**src/rtl/multiword_add_seq.sv**
```systemverilog
// multiword_add_seq: wide unsigned add/subtract, one byte per clock through a
// shared 8-bit ripple-carry slice. LSB byte first, with a registered inter-byte
// carry. Operands enter on a valid/ready handshake and the result leaves on a
// second valid/ready handshake.
module multiword_add_seq #(
  parameter int WORDS = 4
) (
  input  logic               clk,
  input  logic               rst_n,
  input  logic               in_valid,
  output logic               in_ready,
  input  logic [8*WORDS-1:0] a,
  input  logic [8*WORDS-1:0] b,
  input  logic               cin,
  input  logic               sub,
  output logic               out_valid,
  input  logic               out_ready,
  output logic [8*WORDS-1:0] sum,
  output logic               cout,
  output logic               busy
);

  localparam int W  = 8 * WORDS;
  localparam int IW = (WORDS > 1) ? $clog2(WORDS) : 1;

  typedef enum logic [1:0] {
    IDLE = 2'd0,
    RUN  = 2'd1,
    DONE = 2'd2
  } state_t;

  state_t          state_reg;
  logic [W-1:0]    a_lat_reg;
  logic [W-1:0]    b_lat_reg;
  logic            sub_lat_reg;
  logic            carry_reg;
  logic [IW-1:0]   idx_reg;
  logic [W-1:0]    sum_reg;
  logic            cout_reg;

  logic [W-1:0]    b_eff;
  logic [7:0]      a_byte;
  logic [7:0]      b_byte;
  logic [8:0]      slice_full;
  logic [7:0]      slice_sum;
  logic            slice_cout;
  logic [W-1:0]    sum_next;
  logic            last_byte;

  // Subtraction is A + ~B + 1; the +1 comes from the initial carry.
  assign b_eff = sub_lat_reg ? ~b_lat_reg : b_lat_reg;

  // Select the byte currently being processed.
  assign a_byte = a_lat_reg[8*idx_reg +: 8];
  assign b_byte = b_eff[8*idx_reg +: 8];

  // The shared 8-bit ripple-carry slice.
  assign slice_full = {1'b0, a_byte} + {1'b0, b_byte} + {8'd0, carry_reg};
  assign slice_sum  = slice_full[7:0];
  assign slice_cout = slice_full[8];

  assign last_byte = (idx_reg == IW'(WORDS - 1));

  // Per-byte result update: only the byte addressed by idx changes in RUN;
  // unprocessed bytes keep their old value.
  for (genvar gi = 0; gi < WORDS; gi++) begin : g_sum_byte
    assign sum_next[8*gi +: 8] =
      (state_reg == RUN && idx_reg == IW'(gi)) ? slice_sum : sum_reg[8*gi +: 8];
  end

  // Sequencer FSM: accept operands, ripple through the bytes, hold the result.
  always_ff @(posedge clk) begin
    if (!rst_n) begin
      state_reg   <= IDLE;
      a_lat_reg   <= '0;
      b_lat_reg   <= '0;
      sub_lat_reg <= 1'b0;
      carry_reg   <= 1'b0;
      idx_reg     <= '0;
      sum_reg     <= '0;
      cout_reg    <= 1'b0;
    end else begin
      case (state_reg)
        IDLE: begin
          if (in_valid) begin
            a_lat_reg   <= a;
            b_lat_reg   <= b;
            sub_lat_reg <= sub;
            carry_reg   <= sub ? 1'b1 : cin;
            idx_reg     <= '0;
            state_reg   <= RUN;
          end
        end
        RUN: begin
          sum_reg   <= sum_next;
          carry_reg <= slice_cout;
          idx_reg   <= idx_reg + IW'(1);
          if (last_byte) begin
            cout_reg  <= slice_cout;
            state_reg <= DONE;
          end
        end
        DONE: begin
          if (out_ready) begin
            state_reg <= IDLE;
          end
        end
        default: state_reg <= IDLE;
      endcase
    end
  end

  // Outputs decode registered state only; in_ready additionally masks reset.
  assign in_ready  = (state_reg == IDLE) && rst_n;
  assign out_valid = (state_reg == DONE);
  assign busy      = (state_reg != IDLE);
  assign sum       = sum_reg;
  assign cout      = cout_reg;

endmodule

```
**config.mk**
```make
export PLATFORM = ihp-sg13g2
export DESIGN_NAME = multiword_add_seq
export DESIGN_NICKNAME = d
export VERILOG_FILES = /design/src/rtl/multiword_add_seq.sv
export SDC_FILE = /design/constraint.sdc
export NUM_CORES = 1
export LEC_CHECK = 0
export BUFFER_PORTS_ARGS = -buffer_cell sg13g2_buf_2
export CAP_MARGIN = 20
export CELL_PAD_IN_SITES_DETAIL_PLACEMENT = 1
export CELL_PAD_IN_SITES_GLOBAL_PLACEMENT = 1
export CORE_MARGIN = 35
export CORE_UTILIZATION = 30
export DETAILED_ROUTE_END_ITERATION = 8
export GPL_TIMING_DRIVEN = 1
export PLACE_DENSITY = 0.7
export SETUP_SLACK_MARGIN = 0.15
export SYNTH_ARGS = -nofsm -noshare
export SYNTH_HDL_FRONTEND = slang
export SYNTH_SLANG_ARGS = --single-unit
```
**constraint.sdc**
```tcl
create_clock -name clk -period 1.71 [get_ports clk]
set_input_delay 0.0855 -clock clk [delete_from_list [all_inputs] [get_ports clk]]
set_output_delay 0.0855 -clock clk [all_outputs]
set_load 0.1 [all_outputs]
```
# Word level (Yosys, flattened, before mapping)
# Index checks and enable logic that the tools add are counted.
[word_totals] regBits=103
[op_classes] shifts=2 muxes=10 eq_ne=8 bitwise_logic=1 reduce_logical=17 addsub=3
[op_table] cell="$shiftx 32x6->8" n=2
[op_table] cell="$mux 32" n=1
[op_table] cell="$not 32->32" n=1
[op_table] cell="$reduce_and 2->1" n=7
[op_table] cell="$add 8x8->9" n=1
[op_table] cell="$add 9x1->9" n=1
[op_table] cell="$mux 2" n=4
[op_table] cell="$eq 2x2->1 const B" n=3
[op_table] cell="$pmux 2 s3" n=1
[op_table] cell="$logic_and 1x1->1" n=5
[op_table] cell="$eq 2x1->1 const B" n=2
[op_table] cell="$logic_not 2->1" n=2
[op_table] cell="$ne 2x2->1 const B" n=2
[op_table] cell="$pmux 2 s2" n=1
[op_table] cell="$reduce_bool 2->1" n=2
[op_table] cell="$reduce_and 3->1" n=1
[op_table] cell="$add 2x1->2 const B" n=1
[op_table] cell="$mux 1" n=2
[op_table] cell="$ne 2x1->1 const B" n=1
[op_table] cell="$pmux 1 s2" n=1

# Logic depth before layout (Yosys ltp)
# Gate-level depths: netlist (run 1).
[depth] ltp_word=6 ltp_mapped=12 ltp_nobuf=9

# Worst setup path after synthesis (run 1)
# No wires, ideal clock.
[synth_path] kind="reg2out" start="reg state_reg[0]" end="out in_ready" n_path_buf=3 arrival_time_ps=1811 path_stages_with_launch=7 slack_ps=-187 path_cell_list="dfrbpq_1 buf_1 nor2_1 buf_1 buf_1 inv_1 nor2_1"
[synth_via] elab_chain_cells=2
[synth_lines] element="start, declared" line_no="32" rtl="state_t state_reg;"
[synth_lines] element="start signal, assigned" line_no="74" rtl="state_reg <= IDLE;"
[synth_lines] element="start signal, assigned" line_no="91" rtl="state_reg <= RUN;"
[synth_lines] element="start signal, assigned" line_no="100" rtl="state_reg <= DONE;"
[synth_lines] element="$logic_not 2->1" line_no="114" rtl="assign in_ready = (state_reg == IDLE) && rst_n;"
[synth_lines] element="$logic_and 1x1->1" line_no="114"
[synth_lines] element="end, declared" line_no="11" rtl="output logic in_ready,"
# No other way between the ends.

# Worst setup path in the final report (run 1)
[layout_path] start="reg idx_reg[0]" end="reg sum_reg[4] (netlist: sum[4])"
[layout_via] elab_chain_cells=3
[layout_lines] element="start, declared" line_no="37" rtl="logic [IW-1:0] idx_reg;"
[layout_lines] element="start signal, assigned" line_no="97" rtl="idx_reg <= idx_reg + IW'(1);"
[layout_lines] element="$shiftx 32x6->8, or another cell as far along" line_no="54" rtl="assign a_byte = a_lat_reg[8*idx_reg +: 8];"
[layout_lines] element="$add 8x8->9 / $logic_and 1x1->1 (equally long branches)" line_no="58, 68"
[layout_lines] element="$add 9x1->9 / $reduce_and 2->1 (equally long branches)"
[layout_lines] element="end signal, assigned" line_no="95" rtl="sum_reg <= sum_next;"
[layout_lines] element="end, declared" line_no="38" rtl="logic [W-1:0] sum_reg;"
# Several ways; a longest one is shown, not always the timed one.
# A chain may end at the register's enable or synchronous reset.

==> qor.csv, run 1 <==
metric;value;unit
synthesis-stage register bit count;103;
Post-Syn Instances;618;
final setup TNS;-4.05;ns
tapcells inserted;0;
final worst setup slack;-0.214;ns
post-layout minimum cycle time;1.92;ns
hold_ws;0.0524;ns
vias in the first global route;5974;
synth warn;1;
Synth top area share;49.3;%
critical-path maximum fanout;5;
VDD IR max;10.5;mV
fin. max-slew vios;0;
post-synth top area cell;dfrbpq_1;
DIE WIDTH;255;um
vias;5614;
fin cells;1021;
H-tree depth;4;
max-fanout violation count;1;
Root Driver;buf_8;
pre-CTS setup slack;-0.249;ns
Final Hold Viols;0;
fraction of layout instances using a drive strength above 1;20.7;%
vias per std cell;5.50;
PortBufs;105;
violated checks;max-fanout violations, negative setup slack;
Setup crit end kind;flop;
die height;255;um
final worst path period share;113;%
Core Util, Final;44.7;%
first-pass GRT wire length;43700;um
worst hold stages;3;
Post-DRT Antenna Nets;0;
CP required;1.90;ns
First-pass DRT Iterations;4;
synthesis-to-finish area growth;46.1;%
Inserted Clock Buffers;17;
WP data arrival;2.12;ns
core area;33400;um2
post-detail-place hpwl;22200;um
GRT overflow;0;
dpl cells;894;
post-synthesis cell area;10200;um2
clk slew on worst S/H paths;0.03;ns
endpoints failing setup;26;
Max Clock Freq;520;MHz
CP startpoint;idx_reg[0]$_SDFFE_PN0P_;
Multi-input gate area;4880;um2
# fillers;2335;
end of the critical path;sum[4]$_SDFFE_PN0P_;
synth top area cells;dfrbpq_1, a21oi_1, nand3_1;
drt initial violations;294;
FF+latch area;5050;um2
Clock Path Buffers;2;
critical path class;flop to flop;
I/O Pins;106;
Synth cell types;35;
worst slew pin tran;0.270;ns
status;finished, violations left;
Setup Skew;0.00940;ns
RR Startpoint;idx_reg[0]$_SDFFE_PN0P_;
R2R setup slack;-0.21;ns
post-layout net count;1084;
final WL;29300;um
wire per inst;28.7;um
gpl congestion;0.513;
Diodes inserted;0;
register area share after synthesis;49.3;%
CTS tree;done;
Max-cap violations;0;
Worst-Skew Late Latency;0.31;ns
die area;64900;um2
pwr dens;442;nW/um2
Synth Area per Inst;16.6;um2
Critical R2R Capture;sum[4]$_SDFFE_PN0P_;
initial antenna violation count;0;
RSZ-0062 raised after global routing;true;
largest net degree at the start of global routing;17;
row cnt;48;
drt drc;0;
CP Launch Type;flop;
total clock sinks;103;
worst min path class;input port to flop;
worst r2r path cells;14;
Initial Util;30.6;%
Tot GR Track Use;5.93;%
Max-Slew Margin vs Limit;89.2;%
P_leak;1150;nW
worst min path at each step:
stage	from	end	slack, ns
2_1_floorplan	a[10]	a_lat_reg[10]$_SDFFE_PN0P_	0.19
4_1_cts	in_valid	b_lat_reg[2]$_SDFFE_PN0P_	0.02
5_1_grt	in_valid	b_lat_reg[2]$_SDFFE_PN0P_	0.04
3_5_place_dp	b[28]	b_lat_reg[28]$_SDFFE_PN0P_	0.27
3_3_place_gp	a[30]	a_lat_reg[30]$_SDFFE_PN0P_	0.27
6_report	in_valid	b_lat_reg[2]$_SDFFE_PN0P_	0.05
timing repair:
action,in CTS,in global routing
hold buffers,67,0
resized for setup,37,17
setup endpoints to repair,28,34
setup buffers,24,10
pin swaps,29,18
hold endpoints to repair,67,0
critical path: stages, from the launching register on:
cell and delay, ns:
dfrbpq_2 0.24, buf_8 0.11, mux4_1 0.29, buf_1 0.10, inv_2 0.04, nor3_2 0.04, nor4_2 0.13, buf_2 0.14
buf_1 0.09, nor4_2 0.04, nor4_2 0.13, xor2_1 0.19, buf_1 0.10, mux2_1 0.09, and2_1 0.08
cells in the mapped netlist (all sizes together):
cell type / count
and2: 11
or2: 1
a21oi: 96
a22oi: 7
nor2b: 20
xor2: 4
inv: 13
nand4: 2
mux4: 16
nor4: 11
nor2: 36
buf: 54
o21ai: 26
mux2: 12
a221oi: 4
or3: 1
nand2: 81
xnor2: 11
nor3: 16
or4: 2
nand3: 74
a21o: 2
nand3b: 1
nand2b: 11
dfrbpq: 103
tiehi: 1
and3: 2
cell type report:
| cell class | count | share of cell area (%) |
|---|---|---|
| inverter | 13 | 0.497 |
| timing repair buffer | 329 | 22.8 |
| clock inverter | 9 | 0.327 |
| tie | 103 | 5.00 |
| clock buffer | 17 | 5.01 |
| sequential | 103 | 33.7 |
| multi-input combinational | 447 | 32.6 |
cell families (layout without fill, tap and decap cells):
logic type	count (synthesis)	in the layout	share of synthesized area, %
simple gates	269	269	22.7
compound gates	135	135	12.4
flops	103	103	49.3
buf+inv	67	368	5.35
mux	28	28	8.10
xor+xnor	15	15	2.13
other cells	1	103	0.0709
cells in the final DEF (no fill, tap or decap), drive strengths merged:
cell type,netlist,layout
mux2,12,12
nand3,74,74
nor4,11,11
nor2,36,36
tiehi,1,103
nor2b,20,20
nand3b,1,1
nor3,16,16
o21ai,26,26
a21oi,96,96
or4,2,2
xor2,4,4
a21o,2,2
dfrbpq,103,103
nand2b,11,11
nand4,2,2
and2,11,11
a221oi,4,4
nand2,81,81
and3,2,2
inv,13,22
a22oi,7,7
xnor2,11,11
mux4,16,16
dlygate4sd3,0,67
or3,1,1
buf,54,279
or2,1,1
per-layer routing:
metal	vias up	wire (um)	track usage, %	share of wire (%)
Metal1	2959	-	-	-
Metal3	86	12100	8.92	41
Metal4	0	497	0	1.7
Metal2	2569	16700	15.5	57
Metal5	-	0	0	0
through the flow:
stage                     total power, mW  cell area [um2]
after floorplan                      3.99            11000
after global placement               4.27            12500
after detailed placement             4.28            12500
after CTS                            6.60            14800
after global routing                 6.84            15000
final                                6.62            15000
power by group:
group / switching, mW / internal [mW] / total, mW
Clock: 0.745 / 1.42 / 2.16
Sequential: 0.0483 / 3.40 / 3.45
Combinational: 0.541 / 0.464 / 1.01
Power figures use the tool's default switching activity.
==> inputs of run 2 (changes only) <==
Settings changed: ABC_AREA set to 1, PLACE_DENSITY 0.7 to 0.72.
==> qor.csv, run 2 <==
metric;value;unit;change
status;finished, violations left;;unchanged
violated checks;max-fanout violations, negative setup slack;;unchanged
endpoints failing setup;18;;was 26
synth warn;1;;unchanged
Root Driver;buf_8;;unchanged
Setup Skew;0.00629;ns;was 0.00940 ns
Synth Area per Inst;16.2;um2;was 16.6 um2
GR Util Metal4;0.272;%;was 0%
fin. max-slew vios;0;;unchanged
combinational power share;16.9;%;was 15.2%
I/O Pins;106;;unchanged
CP Launch Type;flop;;unchanged
most numerous cell in the Yosys netlist;dfrbpq_1;;unchanged
P_sw;1.47;mW;was 1.33 mW
tapcells inserted;0;;unchanged
synthesis-to-finish area growth;45.1;%;was 46.1%
DIE WIDTH;242;um;was 255 um
WP data arrival;1.97;ns;was 2.12 ns
Setup crit end kind;flop;;unchanged
synthesis-stage register bit count;103;;unchanged
post-synthesis cell area;8910;um2;was 10200 um2
sequential power share;51.5;%;was 52.1%
PortBufs;105;;unchanged
vias;4521;;was 5614
Core Util, Final;45.2;%;was 44.7%
Final Hold Viols;0;;unchanged
Inserted Clock Buffers;17;;unchanged
Initial Util;31.2;%;was 30.6%
drt initial violations;101;;was 294
core area;28600;um2;was 33400 um2
vias per std cell;5.02;;was 5.50
initial antenna violation count;0;;unchanged
critical-path maximum fanout;5;;unchanged
Max-Slew Margin vs Limit;87.4;%;was 89.2%
row cnt;44;;was 48
final worst setup slack;-0.0907;ns;was -0.214 ns
synth cell count leaders;dfrbpq_1, o21ai_1, a21oi_1, inv_1, nand2_1;;was dfrbpq_1, a21oi_1, nand2_1, nand3_1, buf_1
First-pass DRT Iterations;4;;unchanged
GRT overflow;0;;unchanged
Synth cell types;25;;was 35
sw frac;21.6;%;was 20.2%
first-pass GRT wire length;35500;um;was 43700 um
final worst path period share;105;%;was 113%
Synth top area share;56.6;%;was 49.3%
CP max-delay cell;dfrbpq_2;;was mux4_1
post-synth top area cell;dfrbpq_1;;unchanged
post-detail-place hpwl;18700;um;was 22200 um
drt drc;0;;unchanged
Worst-Skew Late Latency;0.30;ns;was 0.31 ns
RSZ-0062 raised after global routing;true;;unchanged
Clock Path Buffers;2;;unchanged
post-layout minimum cycle time;1.80;ns;was 1.92 ns
Max stage delay on crit path;0.21;ns;was 0.29 ns
Final Power;6.82;mW;was 6.62 mW
Max-cap violations;0;;unchanged
max-fanout violation count;1;;unchanged
Max Clock Freq;555;MHz;was 520 MHz
die area;58700;um2;was 64900 um2
H-tree depth;4;;unchanged
clk slew on worst S/H paths;0.03;ns;about the same
VDD IR max;8.12;mV;was 10.5 mV
post-route cell area;12900;um2;was 15000 um2
Tot GR Track Use;5.45;%;was 5.93%
Metal3 global-route usage;8.79;%;was 8.92%
pre-CTS setup slack;-0.0912;ns;was -0.249 ns
clock power share;31.6;%;was 32.7%
CP required;1.88;ns;was 1.90 ns
final WL;24000;um;was 29300 um
most frequent cells in the layout;buf_2, tiehi, o21ai_1, dfrbpq_1, inv_1;;was buf_2, buf_1, tiehi
grt peak-use layer;Metal2;;unchanged
post-layout net count;963;;was 1084
Metal2 Use GR;13.2;%;was 15.5%
Post-synth top flop;dfrbpq_1;;unchanged
worst min path class;input port to flop;;unchanged
wire per inst;26.6;um;was 28.7 um
fraction of layout instances using a drive strength above 1;21.3;%;was 20.7%
register area share after synthesis;56.6;%;was 49.3%
gpl congestion;0.532;;was 0.513
crit-path cells;buf_1 > nand2_2 > nor2b_2 > nor2_1 > nand2_1 > nand2_1 > nand2_2 > nor2_2 > a21oi_2 > o21ai_1 > buf_1 > buf_1 > buf_1 > buf_1 > buf_2 > buf_2 > xor2_1 > inv_2 > o21ai_1;;was buf_8 > mux4_1 > buf_1 > inv_2 > nor3_2 > nor4_2 > buf_2 > buf_1 > nor4_2 > nor4_2 > xor2_1 > buf_1 > mux2_1 > and2_1
total clock sinks;103;;unchanged
worst slew pin tran;0.316;ns;was 0.270 ns
Post-DRT Antenna Nets;0;;unchanged
Post-Syn Instances;550;;was 618
CTS tree;done;;unchanged
dpl cells;803;;was 894
critical path class;flop to flop;;unchanged
die height;242;um;was 255 um
vias in the first global route;5030;;was 5974
Int Power;5.35;mW;was 5.28 mW
fin cells;900;;was 1021
dpl cell area;11000;um2;was 12500 um2
pwr dens;528;nW/um2;was 442 nW/um2
synth top area cells;dfrbpq_1, o21ai_1, a21oi_1;;was dfrbpq_1, a21oi_1, nand3_1
P_leak;982;nW;was 1150 nW
Diodes inserted;0;;unchanged
commonest non-fill, non-tap cell in the layout;buf_2;;unchanged
largest net degree at the start of global routing;17;;unchanged
# fillers;1991;;was 2335
CP dominant cell by count;buf_1;;
-- run 2: cell types whose count changed in the layout (fill, tap and decap cells not counted), sizes merged, moves of 14 or more --
cell	before	now
nand2	81	47
a22oi	7	27
buf	279	218
nor2b	20	3
o21ai	26	101
nand3	74	4
inv	22	89
mux4	16	0
nor2	36	20
dlygate4sd3	67	53
-- run 2: cell type report --
cell class                 count  area (um2)  area share (%)
tie                          103         748            5.78
clock buffer                  17         749            5.80
sequential                   103        5050            39.1
clock inverter                 9        49.0           0.379
timing repair buffer         254        2610            20.2
multi-input combinational    334        3260            25.2
inverter                      80         457            3.54
-- run 2: power groups by stage --
stage / Combinational [mW] / Sequential [mW] / Clock, mW
after global routing: 1.27 / 3.52 / 2.30
final: 1.15 / 3.51 / 2.15
after CTS: 1.13 / 3.52 / 2.20
after floorplan: 0.489 / 3.64 / 0
after detailed placement: 0.947 / 3.54 / 0
after global placement: 0.930 / 3.54 / 0
-- run 2: logic make-up after synthesis --
| kind of cell | after synthesis | synth area share, % |
|---|---|---|
| buffers and inverters | 112 | 7.94 |
| AO/OA/AOI/OAI | 226 | 23.7 |
| AND/OR/NAND/NOR | 88 | 8.39 |
| XOR/XNOR | 20 | 3.26 |
| other | 1 | 0.0815 |
| flip-flops | 103 | 56.6 |
-- run 2: critical path: cells and delay by family (launching register included) --
kind / cells / cell delay (ns)
AND/OR/NAND/NOR: 7 / 0.45
flip-flops: 1 / 0.21
XOR/XNOR: 1 / 0.12
AO/OA/AOI/OAI: 3 / 0.27
buffers and inverters: 8 / 0.63
-- run 2: final timing paths --
check	startpoint	end	depth (start not counted)	slack (ns)
max	idx_reg[1]$_SDFFE_PN0P_	sum[26]$_SDFFE_PN0P_	19	-0.09
min	b[12]	b_lat_reg[12]$_SDFFE_PN0P_	3	0.01
max reg2reg	idx_reg[1]$_SDFFE_PN0P_	sum[26]$_SDFFE_PN0P_	19	-0.09
min reg2reg	a_lat_reg[9]$_SDFFE_PN0P_	a_lat_reg[9]$_SDFFE_PN0P_	2	0.29
-- run 2: stage by stage --
| step | setup TNS [ns] | hold slack, ns |
|---|---|---|
| detailed placement | -0.681 | 0.254 |
| floorplan | 0 | 0.185 |
| global route | -4.01 | 0.000389 |
| CTS | -0.190 | 0.000920 |
| global placement | 0 | 0.252 |
| finish | -0.917 | 0.0125 |
-- run 2: repair_timing --
| action | in CTS | in global routing |
|---|---|---|
| endpoints found under the setup margin | 22 | 27 |
| hold buffers | 53 | 0 |
| hold endpoints to repair | 53 | 0 |
| resized for setup | 14 | 13 |
| pin swaps | 9 | 10 |
| setup buffers | 14 | 4 |
-- run 2: routing by layer --
metal | wire length, um | up-vias
Metal4 | 409 | 0
Metal3 | 10600 | 53
Metal5 | 0 | -
Metal1 | - | 2516
Metal2 | 13000 | 1952
==> inputs of run 3 (changes only) <==
==> constraint.sdc (replaced) <==
create_clock -name clk -period 1.71 [get_ports clk]
set_input_delay 0.4275 -clock clk [delete_from_list [all_inputs] [get_ports clk]]
set_output_delay 0.4275 -clock clk [all_outputs]
set_load 0.1 [all_outputs]
==> qor.csv, run 3 (synthesized netlist as in run 2, its figures left out) <==
metric;value;unit;change
dpl cell area;11000;um2;about the same
CP required;1.88;ns;about the same
Inserted Clock Buffers;17;;unchanged
worst hold stages;3;;unchanged
RSZ-0062 raised after global routing;true;;unchanged
RR Startpoint;idx_reg[1]$_SDFFE_PN0P_;;unchanged
fraction of layout instances using a drive strength above 1;21.8;%;was 21.3%
hold_ws;0.289;ns;was 0.0125 ns
first-pass GRT wire length;33400;um;was 35500 um
CP max-delay cell;dfrbpq_2;;unchanged
sw frac;21.8;%;was 21.6%
drt drc;0;;unchanged
vias per std cell;5.12;;was 5.02
total clock sinks;103;;unchanged
tapcells inserted;0;;unchanged
Max stage delay on crit path;0.22;ns;was 0.21 ns
Initial Util;31.2;%;unchanged
H-tree depth;4;;unchanged
hold worst-path end;a_lat_reg[14]$_SDFFE_PN0P_;;was b_lat_reg[12]$_SDFFE_PN0P_
Worst-Skew Late Latency;0.30;ns;about the same
core area;28600;um2;unchanged
clk slew on worst S/H paths;0.03;ns;about the same
CP Launch Type;flop;;unchanged
I/O Pins;106;;unchanged
Final Power;6.74;mW;was 6.82 mW
P_sw;1.47;mW;about the same
WP data arrival;1.97;ns;about the same
post-detail-place hpwl;18500;um;was 18700 um
GRT overflow;0;;unchanged
endpoints failing setup;14;;was 18
row cnt;44;;unchanged
die area;58700;um2;unchanged
largest net degree at the start of global routing;17;;unchanged
R2R setup slack;-0.09;ns;about the same
crit path buf inv count;2;;was 8
Setup crit end kind;flop;;unchanged
drt initial violations;145;;was 101
Max-cap violations;0;;unchanged
most frequent cells in the layout;buf_2, tiehi, o21ai_1, dfrbpq_1, buf_1;;was buf_2, tiehi, o21ai_1, dfrbpq_1, inv_1
final worst setup slack;-0.0945;ns;was -0.0907 ns
gpl congestion;0.542;;was 0.532
hold_sp;a[14];;was b[12]
Root Driver;buf_8;;unchanged
Critical R2R Capture;sum[7]$_SDFFE_PN0P_;;was sum[26]$_SDFFE_PN0P_
synthesis-to-finish area growth;35.8;%;was 45.1%
Max-Slew Margin vs Limit;87.5;%;was 87.4%
initial antenna violation count;0;;unchanged
critical-path maximum fanout;4;;was 5
sequential power share;52.2;%;was 51.5%
First-pass DRT Iterations;4;;unchanged
vias;4350;;was 4521
delay-heaviest family, CP;simple AND/OR/NAND/NOR gates;;was buffers and inverters
Final Hold Viols;0;;unchanged
Clock Path Buffers;2;;unchanged
fin cells;849;;was 900
worst slew pin tran;0.314;ns;was 0.316 ns
post-layout minimum cycle time;1.80;ns;about the same
DIE WIDTH;242;um;unchanged
status;finished, violations left;;unchanged
CP dominant cell by count;nand2_2;;was buf_1
clock power share;32.1;%;was 31.6%
worst r2r path cells;21;;was 19
CTS tree;done;;unchanged
VDD IR max;11.1;mV;was 8.12 mV
P_leak;1020;nW;was 982 nW
Int Power;5.27;mW;was 5.35 mW
final worst path period share;106;%;was 105%
violated checks;max-fanout violations, negative setup slack;;unchanged
worst min path class;input port to flop;;unchanged
Tot GR Track Use;5.15;%;was 5.45%
vias in the first global route;4747;;was 5030
die height;242;um;unchanged
PortBufs;105;;unchanged
Max Clock Freq;554;MHz;was 555 MHz
max-fanout violation count;1;;unchanged
crit-path cells;inv_4 > nor2_2 > buf_1 > a22oi_1 > nand3_1 > nand2_1 > nand2b_1 > nand2_2 > o21ai_1 > nand2_1 > nand2_2 > nand2_2 > nand2_2 > nand2_2 > nand2_2 > nand2_2 > nand2_2 > nand2_2 > nand2_2 > xnor2_1 > a21oi_1;;was buf_1 > nand2_2 > nor2b_2 > nor2_1 > nand2_1 > nand2_1 > nand2_2 > nor2_2 > a21oi_2 > o21ai_1 > buf_1 > buf_1 > buf_1 > buf_1 > buf_2 > buf_2 > xor2_1 > inv_2 > o21ai_1
dpl cells;805;;was 803
Setup Skew;0.00351;ns;was 0.00629 ns
critical path class;flop to flop;;unchanged
post-layout net count;912;;was 963
post-route cell area;12100;um2;was 12900 um2
combinational power share;15.8;%;was 16.9%
commonest non-fill, non-tap cell in the layout;buf_2;;unchanged
wire per inst;27.0;um;was 26.6 um
Post-DRT Antenna Nets;0;;unchanged
pwr dens;557;nW/um2;was 528 nW/um2
final WL;22900;um;was 24000 um
fin. max-slew vios;0;;unchanged
Diodes inserted;0;;unchanged
-- run 3: cell types whose count changed in the layout (fill, tap and decap cells not counted), sizes merged --
cell	change
buf	+2
dlygate4sd3	-53
-- run 3: power groups by stage --
stage | clock, mW | sequential, mW | combinational [mW]
2_1_floorplan | 0 | 3.64 | 0.489
3_3_place_gp | 0 | 3.54 | 0.938
3_5_place_dp | 0 | 3.54 | 0.954
4_1_cts | 2.20 | 3.51 | 1.03
5_1_grt | 2.28 | 3.52 | 1.18
6_report | 2.16 | 3.51 | 1.06
-- run 3: layout make-up --
type,count,area [um2]
Clock buffer,17,749
Clock inverter,9,49.0
Fill cell,2050,16500
Inverter,80,457
Multi-Input combinational cell,334,3260
Sequential cell,103,5050
Tie cell,103,748
Timing Repair Buffer,203,1790
-- run 3: worst max-delay path by stage --
stage,cells past startpoint,start,to
floorplan,22,idx_reg[0]$_SDFFE_PN0P_,sum[31]$_SDFFE_PN0P_
global placement,13,idx_reg[0]$_SDFFE_PN0P_,sum[7]$_SDFFE_PN0P_
detailed placement,15,idx_reg[0]$_SDFFE_PN0P_,carry_reg$_SDFFE_PN0P_
CTS,20,idx_reg[1]$_SDFFE_PN0P_,sum[7]$_SDFFE_PN0P_
global route,20,idx_reg[1]$_SDFFE_PN0P_,sum[7]$_SDFFE_PN0P_
finish,21,idx_reg[1]$_SDFFE_PN0P_,sum[7]$_SDFFE_PN0P_
-- run 3: per-stage QoR --
step                      setup TNS, ns  utilization [%]  worst slack, ns
after floorplan                       0                -           0.0921
after global placement           -0.603             38.6          -0.0868
after detailed placement          -1.15             38.6           -0.134
after CTS                        -0.244             42.1          -0.0394
after global routing              -3.25             42.3           -0.269
final                            -0.688             42.3          -0.0945
-- run 3: repair_timing --
| action | in CTS | in global routing |
|---|---|---|
| cloned | 0 | 0 |
| endpoints found under the setup margin | 22 | 26 |
| hold buffers | 0 | 0 |
| resized for setup | 19 | 7 |
| setup buffers | 14 | 4 |
| pin swaps | 10 | 7 |
-- run 3: tightest hold or removal path: stages --
cell     delay [ns]
buf_2          0.06
inv_1          0.03
a21oi_1        0.05
-- run 3: layer usage --
metal | vias to the layer above | wire [um] | global-route usage (%) | part of all wire [%]
Metal1 | 2418 | - | - | -
Metal3 | 28 | 10700 | 8.88 | 47
Metal2 | 1904 | 12000 | 12.0 | 53
Metal5 | - | 0 | 0 | 0
Metal4 | 0 | 136 | 0 | 0.59
